File: config.mk
export PLATFORM = asap7
export DESIGN_NAME = alu_arbiter
export DESIGN_NICKNAME = d
export VERILOG_FILES = /design/src/rtl/alu_arbiter.sv
export SDC_FILE = /design/constraint.sdc
export NUM_CORES = 1
export LEC_CHECK = 0
export ABC_CLOCK_PERIOD_IN_PS = 640
export BUFFER_PORTS_ARGS = -buffer_cell BUFx2_ASAP7_75t_R
export CAP_MARGIN = 10
export CORE_UTILIZATION = 53
export CORNER = WC
export CTS_CLUSTER_DIAMETER = 10
export DETAILED_ROUTE_END_ITERATION = 8
export GPL_TIMING_DRIVEN = 0
export PLACE_DENSITY = 0.86
export SLEW_MARGIN = 15
export SYNTH_ARGS = -nofsm -noshare
export SYNTH_HDL_FRONTEND = slang
export SYNTH_SLANG_ARGS = --single-unit
File: constraint.sdc
# times in ps, capacitances in fF
create_clock -name clk -period 640 [get_ports clk]
set_clock_uncertainty 10 [all_clocks]
set_input_delay 0 -clock clk [delete_from_list [all_inputs] [get_ports clk]]
set_output_delay 0 -clock clk [all_outputs]
set_load 1 [all_outputs]
File: src/rtl/alu_arbiter.sv
// alu_arbiter: two-port round-robin arbiter and sequencer in front of one
// shared combinational ALU. A command is accepted, held in operand registers
// for one execute cycle, and the ALU result is captured and returned on the
// granted requester's response channel.
`timescale 1ns/1ps
module alu_arbiter #(
   parameter int CNT_W = 16
) (
   input  logic              clk,
   input  logic              rst_n,
   // requester 0
   input  logic              req0_valid,
   output logic              req0_ready,
   input  logic [31:0]       req0_a,
   input  logic [31:0]       req0_b,
   input  logic [3:0]        req0_sel,
   input  logic              req0_cin,
   output logic              rsp0_valid,
   input  logic              rsp0_ready,
   output logic [31:0]       rsp0_y,
   output logic [3:0]        rsp0_flags,
   output logic              rsp0_err,
   // requester 1
   input  logic              req1_valid,
   output logic              req1_ready,
   input  logic [31:0]       req1_a,
   input  logic [31:0]       req1_b,
   input  logic [3:0]        req1_sel,
   input  logic              req1_cin,
   output logic              rsp1_valid,
   input  logic              rsp1_ready,
   output logic [31:0]       rsp1_y,
   output logic [3:0]        rsp1_flags,
   output logic              rsp1_err,
   // shared ALU
   output logic [31:0]       alu_a,
   output logic [31:0]       alu_b,
   output logic [3:0]        alu_sel,
   output logic              alu_cin,
   input  logic [31:0]       alu_y,
   input  logic              alu_cout,
   input  logic              alu_neg,
   input  logic              alu_zero,
   input  logic              alu_ovf,
   // statistics
   output logic [CNT_W-1:0]  op_count
);

   typedef enum logic [1:0] {
      S_IDLE = 2'd0,
      S_EXEC = 2'd1,
      S_RESP = 2'd2
   } state_t;

   localparam logic [3:0]       SEL_MAX = 4'd5;
   localparam logic [CNT_W-1:0] CNT_ONE = {{(CNT_W-1){1'b0}}, 1'b1};

   state_t            state_q, state_d;
   logic              last_grant_q, last_grant_d;
   logic              gnt_q, gnt_d;
   logic [31:0]       a_q, a_d;
   logic [31:0]       b_q, b_d;
   logic [3:0]        sel_q, sel_d;
   logic              cin_q, cin_d;
   logic [31:0]       y_q, y_d;
   logic [3:0]        flags_q, flags_d;
   logic              err_q, err_d;
   logic              rsp0_valid_q, rsp0_valid_d;
   logic              rsp1_valid_q, rsp1_valid_d;
   logic [CNT_W-1:0]  op_count_q, op_count_d;

   logic              grant_s;
   logic              accept_s;
   logic              rsp_ready_s;

   // Round-robin grant: on contention the port that was not served last wins.
   always_comb begin
      grant_s = 1'b0;
      if (req0_valid && req1_valid) begin
         grant_s = ~last_grant_q;
      end else if (req1_valid) begin
         grant_s = 1'b1;
      end else begin
         grant_s = 1'b0;
      end
   end

   assign req0_ready  = (state_q == S_IDLE) && (grant_s == 1'b0);
   assign req1_ready  = (state_q == S_IDLE) && (grant_s == 1'b1);
   assign accept_s    = (req0_valid && req0_ready) || (req1_valid && req1_ready);
   assign rsp_ready_s = gnt_q ? rsp1_ready : rsp0_ready;

   // Next-state and register-update logic for the IDLE/EXEC/RESP sequence.
   always_comb begin
      state_d      = state_q;
      last_grant_d = last_grant_q;
      gnt_d        = gnt_q;
      a_d          = a_q;
      b_d          = b_q;
      sel_d        = sel_q;
      cin_d        = cin_q;
      y_d          = y_q;
      flags_d      = flags_q;
      err_d        = err_q;
      rsp0_valid_d = rsp0_valid_q;
      rsp1_valid_d = rsp1_valid_q;
      op_count_d   = op_count_q;
      case (state_q)
         S_IDLE: begin
            if (accept_s) begin
               gnt_d   = grant_s;
               a_d     = grant_s ? req1_a   : req0_a;
               b_d     = grant_s ? req1_b   : req0_b;
               sel_d   = grant_s ? req1_sel : req0_sel;
               cin_d   = grant_s ? req1_cin : req0_cin;
               state_d = S_EXEC;
            end else begin
               state_d = S_IDLE;
            end
         end
         S_EXEC: begin
            // Illegal opcodes never expose whatever the ALU drives for them.
            if (sel_q <= SEL_MAX) begin
               y_d     = alu_y;
               flags_d = {alu_cout, alu_neg, alu_zero, alu_ovf};
               err_d   = 1'b0;
            end else begin
               y_d     = 32'd0;
               flags_d = 4'd0;
               err_d   = 1'b1;
            end
            rsp0_valid_d = ~gnt_q;
            rsp1_valid_d = gnt_q;
            state_d      = S_RESP;
         end
         S_RESP: begin
            if (rsp_ready_s) begin
               rsp0_valid_d = 1'b0;
               rsp1_valid_d = 1'b0;
               last_grant_d = gnt_q;
               op_count_d   = op_count_q + CNT_ONE;
               state_d      = S_IDLE;
            end else begin
               state_d = S_RESP;
            end
         end
         default: begin
            rsp0_valid_d = 1'b0;
            rsp1_valid_d = 1'b0;
            state_d      = S_IDLE;
         end
      endcase
   end

   // State, operand, result and counter registers with asynchronous reset.
   always_ff @(posedge clk or negedge rst_n) begin
      if (!rst_n) begin
         state_q      <= S_IDLE;
         last_grant_q <= 1'b1;
         gnt_q        <= 1'b0;
         a_q          <= 32'd0;
         b_q          <= 32'd0;
         sel_q        <= 4'd0;
         cin_q        <= 1'b0;
         y_q          <= 32'd0;
         flags_q      <= 4'd0;
         err_q        <= 1'b0;
         rsp0_valid_q <= 1'b0;
         rsp1_valid_q <= 1'b0;
         op_count_q   <= {CNT_W{1'b0}};
      end else begin
         state_q      <= state_d;
         last_grant_q <= last_grant_d;
         gnt_q        <= gnt_d;
         a_q          <= a_d;
         b_q          <= b_d;
         sel_q        <= sel_d;
         cin_q        <= cin_d;
         y_q          <= y_d;
         flags_q      <= flags_d;
         err_q        <= err_d;
         rsp0_valid_q <= rsp0_valid_d;
         rsp1_valid_q <= rsp1_valid_d;
         op_count_q   <= op_count_d;
      end
   end

   assign alu_a      = a_q;
   assign alu_b      = b_q;
   assign alu_sel    = sel_q;
   assign alu_cin    = cin_q;
   assign rsp0_valid = rsp0_valid_q;
   assign rsp1_valid = rsp1_valid_q;
   assign rsp0_y     = y_q;
   assign rsp1_y     = y_q;
   assign rsp0_flags = flags_q;
   assign rsp1_flags = flags_q;
   assign rsp0_err   = err_q;
   assign rsp1_err   = err_q;
   assign op_count   = op_count_q;

endmodule

==> results of run 1 <==
## cell families after synthesis
kind of cell	Yosys count	share of synthesized area (%)
buffers and inverters	278	15.1
AOI/OAI and AO/OA	192	23.6
DFF	128	50.2
and+or+nand+nor	101	9.34
xor gates and xnor gates	10	1.73
other	1	0.0453
## what timing repair did
| item | CTS |
|---|---|
| hold buffers | 263 |
| setup buffers | 0 |
| hold endpoints to repair | 239 |
## stage by stage
stage | instances | hold slack, ps | setup WS, ps | area [µm²]
2_1_floorplan | 837 | -52.8 | 177 | 102
3_3_place_gp | 1277 | 24.7 | 126 | 130
3_5_place_dp | 1279 | 3.04 | 131 | 131
4_1_cts | 1574 | -75.5 | 73.1 | 155
## synth_stat cells
library cell  instances  area share, %
OR5x2                 2           0.27
XNOR2x1               5           0.91
AO21x1                2           0.18
AOI21x1              70            8.4
INVx4                 1          0.091
INVx1               199            9.0
OA211x2              70            8.4
OR4x2                 1           0.12
XNOR2x2               5           0.83
AO32x1                2           0.24
AND3x1                1          0.091
OAI21x1               7           0.84
NOR2x1                4           0.36
BUFx2                77            5.8
DFFASRHQNx1         128             50
AO22x1               36            4.9
OR4x1                 3           0.32
TIEHIx1               1          0.045
AND2x2                7           0.63
OAI22x1               1           0.15
NAND2x1              74            6.7
OR2x2                 2           0.18
BUFx6f                1           0.15
OR5x1                 1           0.12
OR3x1                 6           0.54
OA21x2                4           0.42
==> results_dict.tcl, run 1 <==
set metrics [dict create \
    outcome "aborted with a tool error" \
    haltStage "5_1_grt" \
    stop_error "[ERROR DPL-0038] Utilization greater than 100%, impossible to legalize" \
    cts_buffers 17 \
    synthesis.area_um2 96.7 \
    die_y_um 15.5 \
    grt_max_degree 50 \
    rows 49 \
    ys.warnings.count 1 \
    synth_area_per_cell_um2 0.136 \
    cts_root_buffer "BUFx4" \
    cts_sinks 128 \
    ys_seq_area_share_pct 50.2 \
    initial_utilization_pct 54.3 \
    port_buffers 342 \
    cts_max_path_buffers 2 \
    synth_seq_cells 128 \
    ios 343 \
    syn_inst 710 \
    hpwlAfterDp_um 2030 \
    fp.dieW_um 15.5 \
    htreeDepth 4 \
    yosysUniqueCellTypes 26 \
    gp_congestion 0.575 \
]
==> inputs of run 2 (changes only) <==
CORE_UTILIZATION = 40   (was 53)
CTS_CLUSTER_DIAMETER = not set   (was 10)
PLACE_DENSITY = not set   (was 0.86)
PLACE_DENSITY_LB_ADDON = 0.15   (was not set)
==> run 2 against run 1 <==
The flow now finishes, with violations (hold timing); area after synthesis stayed put; synthesized cell count did not move.
==> results_dict.tcl, run 2 <==
set metrics [dict create \
    outcome "finished, violations left" \
    failed_checks "hold timing" \
    ios 343 \
    critPathSlowestCell "DFFASRHQNx1" \
    hold_violations 40 \
    dpl.cell_count 1295 \
    synth_area_leaders "DFFASRHQNx1 50%, INVx1 9.0%, AOI21x1 8.4%" \
    finalSetupViolations 0 \
    ir_worst_vdd_mv 2.64 \
    place_area_um2 131 \
    timing.rr.end "alu_b[9]" \
    fp.dieW_um 17.5 \
    p_int_mw 0.768 \
    final_common_cell "BUFx2" \
    grt_max_degree 63 \
    die_y_um 17.5 \
    synth_area_per_cell_um2 0.136 \
    period_needed_ps 582 \
    synth_seq_cells 128 \
    first_iter_violations 136 \
    ys_top_cells_by_count "199 x INVx1, 128 x DFFASRHQNx1, 77 x BUFx2, 74 x NAND2x1" \
    multi_input_area_um2 33.5 \
    nNetsFinal 1968 \
    insertion_delay_ps 126 \
    power.switching_mw 0.414 \
    endpoint_kind "register" \
    yosysTopAreaCellShare_pct 50.2 \
    crit_family "buffers and inverters" \
    gp_congestion 0.547 \
    cpMostUsedCell "BUFx2" \
    rsz0062_at_grt "false" \
    r2r_slack_ps 58 \
    dr.pass1.iters 5 \
    fin_crit_sh_pct 90.9 \
    worst_slew_pin_slew_ps 125 \
    reg2reg_from "state_q[0]" \
    syn_inst 710 \
    final_cells 1915 \
    critical_path_buf_inv_count 5 \
    via_per_inst 5.76 \
    p_leak_nw 1950 \
    fmax_ghz 1.72 \
    grt_util_all_layers_pct 11.0 \
    cts_root_buffer "BUFx4" \
    final_area_um2 180 \
    grt_pass1_wl_um 4320 \
    rows 57 \
    htreeDepth 4 \
    grt_pass1_vias 9028 \
    clk_pin_slew_ps 24 \
    crit_required_ps 721 \
    switching_share_pct 34.9 \
    drcViolationCount 0 \
    power_mw 1.18 \
    whs_path_depth 6 \
    nFillCells 1065 \
    hold_end "alu_sel[3]" \
    async_flop_share_pct 100 \
    crit_arrival_ps 663 \
    post_drt_wl_per_cell_um 1.77 \
    insertedDiodeCount 0 \
    initial_utilization_pct 40.5 \
    synth_flop_cell "DFFASRHQNx1" \
    power_density_nw_per_um2 6590 \
    die_area_um2 308 \
    core_area_um2 239 \
    fin_hold_ws_ps -27.2 \
    wl_um 3390 \
    cts_setup_buffers 0 \
    vias 11000 \
    drt.antenna.violating_nets 0 \
    ctsResizeCount 0 \
    layout_common_cells "1006 x BUFx2, 199 x INVx1, 128 x DFFASRHQNx1, 128 x TIEHIx1, 74 x NAND2x1" \
    start_kind "register" \
    hold_start "req0_sel[3]" \
    port_buffers 342 \
    ys_seq_area_share_pct 50.2 \
    yosysUniqueCellTypes 26 \
    cts_tree "done" \
    hold_path.class "in -> reg" \
    synthToLayoutAreaGrowth_pct 85.9 \
    worstPathMaxFanout 10 \
    cap_violations 0 \
    yosysMostFrequentCell "INVx1" \
    slowest_delay_ps 136 \
    max_slew_margin_pct 60.8 \
    seqCellArea_um2 48.5 \
    reg2regPathDepth 9 \
    slew_viol_final 0 \
    drive_gt1_share_pct 63.0 \
    ys.warnings.count 1 \
    crit_chain "AND2x2 -> OAI21x1 -> BUFx2 -> INVx1 -> BUFx2 -> OA211x2 -> BUFx2 -> AOI21x1 -> BUFx2" \
    synthesis.area_um2 96.7 \
    setup_tns_ps 0 \
    pwr-share-comb_pct 53.0 \
    worstSetupPathType "reg -> reg" \
    cts_buffers 17 \
    seqPwrFrac_pct 30.5 \
    cts_sinks 128 \
    grt_remaining_overflow 0 \
    clkPwrFrac_pct 16.4 \
    cts_max_path_buffers 2 \
    yosysTopAreaCell "DFFASRHQNx1" \
    hpwlAfterDp_um 2010 \
]
==> run 2: final cells by class <==
class                      instances  share of cell area [%]
tie                              128                    3.12
buffer                            78                    3.20
timing repair buffer             932                    38.3
clock inverter                    10                   0.609
sequential                       128                    27.0
clock buffer                      22                    2.39
multi-input combinational        303                    18.7
inverter                         200                    4.89
tap                              114                    1.85
==> run 2: per-stage QoR <==
stage / worst slack [ps] / hold slack, ps / utilization (%)
floorplan: 177 / -52.8 / -
global placement: 103 / 24.6 / 54.7
detailed placement: 122 / -8.89 / 55.1
CTS: 64.5 / -78.0 / 65.6
global route: 39.6 / -32.2 / 75.3
finish: 58.3 / -27.2 / 75.3
==> run 2: power groups by stage <==
stage | Combinational [mW] | Sequential [mW] | Clock (mW)
2_1_floorplan | 0.288 | 0.355 | 0
3_3_place_gp | 0.452 | 0.363 | 0
3_5_place_dp | 0.457 | 0.363 | 0
4_1_cts | 0.539 | 0.360 | 0.196
5_1_grt | 0.659 | 0.367 | 0.203
6_report | 0.628 | 0.362 | 0.195
==> run 2: tightest hold or removal path: cells and delay by family <==
kind                   cells  cell delay, ps
and+or+nand+nor            1              15
AOI/OAI and AO/OA          2              43
buffers and inverters      3              74
==> run 2: routing by layer <==
metal	vias to the layer above	part of all wire [%]	GRT usage, %	wire (µm)
M7	-	0	0	0
M6	0	0	0	0
M5	0	3.9	3.59	132
M4	165	14	6.11	487
M3	887	50	21.1	1700
M2	5774	31	23.4	1060
M1	4208	-	-	-
==> run 2: what timing repair did <==
action,4_1_cts,5_1_grt
hold buffers,268,320
hold endpoints to repair,239,111
setup endpoints to repair,0,0
==> run 2: worst max path at each step <==
| stage | from | endpoint | cells after the start |
|---|---|---|---|
| finish | state_q[0] | alu_b[9] | 9 |
| global route | state_q[0] | alu_b[9] | 9 |
| CTS | state_q[0] | alu_b[21] | 9 |
| detailed placement | state_q[0] | alu_b[15] | 7 |
| global placement | rst_n | last_grant_q | 1 |
| floorplan | state_q[0] | op_count[9] | 6 |
==> run 2: logic make-up after synthesis <==
kind of cell | Yosys count | share of synthesized area [%]
compound gates | 192 | 23.6
xor+xnor | 10 | 1.73
buf+inv | 278 | 15.1
flops | 128 | 50.2
other cells | 1 | 0.0453
simple gates | 101 | 9.34
Note: power is estimated with default switching activity, not from simulation.
==> inputs of run 3 (changes only) <==
CORE_UTILIZATION = 49   (was 40)
==> run 3 against run 2 <==
The run still ends with hold timing unresolved; sequential power increased by 3%; sequential cell count stayed put; global-route usage rose by 2.9 points; via count up 14%; final cell count is 0.84% lower; utilization increased by 17 points; clock power is 3% lower; register-to-register slack worse by 35 ps; clock-buffer cell count down 2; sequential share of layout area up 0.17 points; worst setup slack got worse by 35 ps; wire length increased by 31%.
==> results_dict.tcl, run 3 (same netlist as run 2, synthesis figures left out) <==
set metrics [dict create \
    layout_common_cells "1004 x BUFx2, 199 x INVx1, 128 x DFFASRHQNx1, 128 x TIEHIx1, 74 x NAND2x1" \
    first_iter_violations 218 \
    cts_max_path_buffers 2 \
    insertion_delay_ps 126 \
    dpl.cell_count 1283 \
    cts_root_buffer "BUFx4" \
    fin_crit_sh_pct 96.3 \
    cap_violations 0 \
    port_buffers 342 \
    htreeDepth 4 \
    grt_pass1_vias 9227 \
    start_kind "register" \
    reg2regPathDepth 10 \
    grt_max_degree 62 \
    period_needed_ps 616 \
    outcome "finished, violations left" \
    final_area_um2 179 \
    gp_congestion 0.568 \
    whs_path_depth 6 \
    worst_slew_pin_slew_ps 112 \
    wl_um 4440 \
    dr.pass1.iters 4 \
    cts_buffers 17 \
    reg2reg_from "state_q[0]" \
    worstPathMaxFanout 10 \
    max_slew_margin_pct 65.1 \
    hold_path.class "in -> reg" \
    highest_layer "M5" \
    drt.antenna.violating_nets 0 \
    cts_setup_buffers 0 \
    dr_wl_m3_um 2240 \
    grt_remaining_overflow 0 \
    ios 343 \
    hpwlAfterDp_um 1980 \
    hold_start "req0_a[17]" \
    setup_tns_ps 0 \
    setup_ws_ps 23.5 \
    drcViolationCount 0 \
    wl_m2_um 1170 \
    slew_viol_final 0 \
    die_y_um 16.0 \
    synthToLayoutAreaGrowth_pct 84.8 \
    via_per_inst 6.61 \
    finalSetupViolations 0 \
    holdBufCountCts 268 \
    drive_gt1_share_pct 62.9 \
    place_area_um2 131 \
    dp_slack_ps 131 \
    grt_util_all_layers_pct 13.9 \
    fmax_ghz 1.62 \
    ir_worst_vdd_mv 2.69 \
    m4_length_um 727 \
    vias 12500 \
    timing.rr.end "alu_a[3]" \
    core_area_um2 193 \
    crit_required_ps 722 \
    fin_util_pct 92.7 \
    endpoint_kind "register" \
    power_density_nw_per_um2 6860 \
    power_mw 1.22 \
    rows 51 \
    p_leak_nw 1940 \
    clk_pin_slew_ps 22 \
    hold_violations 5 \
    post_drt_wl_per_cell_um 2.34 \
    fin_hold_ws_ps -19.9 \
    cts_tree "done" \
    die_area_um2 257 \
    ctsResizeCount 0 \
    cts_sinks 128 \
    fp.dieW_um 16.0 \
    worstSetupPathType "reg -> reg" \
    hold_end "alu_a[17]" \
    failed_checks "hold timing" \
    crit_arrival_ps 699 \
    grt_pass1_wl_um 4630 \
    initial_utilization_pct 50.2 \
    final_common_cell "BUFx2" \
    final_cells 1899 \
    insertedDiodeCount 0 \
    nNetsFinal 1965 \
    r2r_slack_ps 24 \
    rsz0062_at_grt "false" \
]
## run 3: cell types whose count changed in the layout (fill, tap and decap cells not counted), sizes merged
| cell | before | now |
|---|---|---|
| BUF | 1032 | 1027 |
| INV | 209 | 211 |
| CKINVDC | 1 | 0 |
## run 3: area by class of cell
type	instances	area [µm²]
fillers	511	14.0
well taps	102	2.97
flip-flops and latches	128	48.5
tie cells	128	5.60
repair buffers	929	68.6
inverters	200	8.79
clock inverters	11	0.991
plain buffers	78	5.76
clock buffers	20	3.85
multi-input cells	303	33.5
## run 3: power breakdown
group	total [mW]	internal, mW	switching [mW]
sequential	0.372	0.301	0.0705
clock	0.189	0.105	0.0840
combinational	0.664	0.353	0.309
total	1.22	0.759	0.463
## run 3: layer usage
metal  track usage [%]  vias up
M1                   -     4201
M2                28.3     6355
M3                27.9     1704
M4                6.68      286
M5                5.34        0
M6                   0        0
M7                   0        -
## run 3: worst max path at each step
stage / from / end / slack (ps) / cells after the start
after floorplan: state_q[0] / op_count[9] / 177 / 6
after global placement: rst_n / last_grant_q / 115 / 1
after detailed placement: state_q[0] / alu_a[12] / 131 / 7
after CTS: state_q[0] / alu_b[4] / 75 / 9
after global routing: state_q[0] / alu_a[3] / 14 / 10
final: state_q[0] / alu_a[3] / 24 / 10
## run 3: critical path: stages (launching register included)
cell	delay, ps
DFFASRHQNx1	134
AND2x2	58
OAI21x1	13
BUFx2	28
BUFx2	52
INVx1	65
BUFx2	64
OA211x2	62
BUFx2	34
AOI21x1	23
BUFx2	37
==> inputs of run 4 (changes only) <==
CELL_PAD_IN_SITES_DETAIL_PLACEMENT = 1   (was not set)
CELL_PAD_IN_SITES_GLOBAL_PLACEMENT = 1   (was not set)
CORE_UTILIZATION = 40   (was 49)
==> run 4 against run 3 <==
The flow now stops in 5_1_grt; area after synthesis did not move; synthesized cell count unchanged.
==> results_dict.tcl, run 4 <==
set metrics [dict create \
    outcome "aborted with a tool error" \
    haltStage "5_1_grt" \
    stop_error "[ERROR DPL-0033] detailed placement checks failed during check placement." \
    ys.warnings.count 1 \
    synthesis.area_um2 96.7 \
    syn_inst 710 \
    cts_setup_buffers 0 \
    cts_max_path_buffers 2 \
    port_buffers 342 \
    synth_flop_cell "DFFASRHQNx1" \
    async_flop_share_pct 100 \
    htreeDepth 4 \
    cts_root_buffer "BUFx4" \
    yosysUniqueCellTypes 26 \
    cts_buffers 17 \
    holdBufCountCts 268 \
    yosysTopAreaCellShare_pct 50.2 \
    ios 343 \
    die_y_um 17.5 \
    ys_top_cells_by_count "199 x INVx1, 128 x DFFASRHQNx1, 77 x BUFx2, 74 x NAND2x1" \
    cts_sinks 128 \
    synth_area_per_cell_um2 0.136 \
    ys_seq_area_share_pct 50.2 \
    yosysMostFrequentCell "INVx1" \
    synth_seq_cells 128 \
    grt_max_degree 59 \
    dp_slack_ps 127 \
    synth_area_leaders "DFFASRHQNx1 50%, INVx1 9.0%, AOI21x1 8.4%" \
    gp_congestion 0.550 \
    rows 57 \
    yosysTopAreaCell "DFFASRHQNx1" \
    fp.dieW_um 17.5 \
    hpwlAfterDp_um 2190 \
    initial_utilization_pct 40.5 \
]
run 4: cell families after synthesis:
group,count (synthesis),synth area share [%]
other cells,1,0.0453
buf+inv,278,15.1
flops,128,50.2
compound gates,192,23.6
simple gates,101,9.34
xor+xnor,10,1.73
run 4: per-stage QoR:
step                hold slack [ps]  std cells  cell area, µm²
floorplan                     -52.8        837             102
global placement               24.5       1293             130
detailed placement             4.23       1295             131
CTS                           -77.3       1595             156
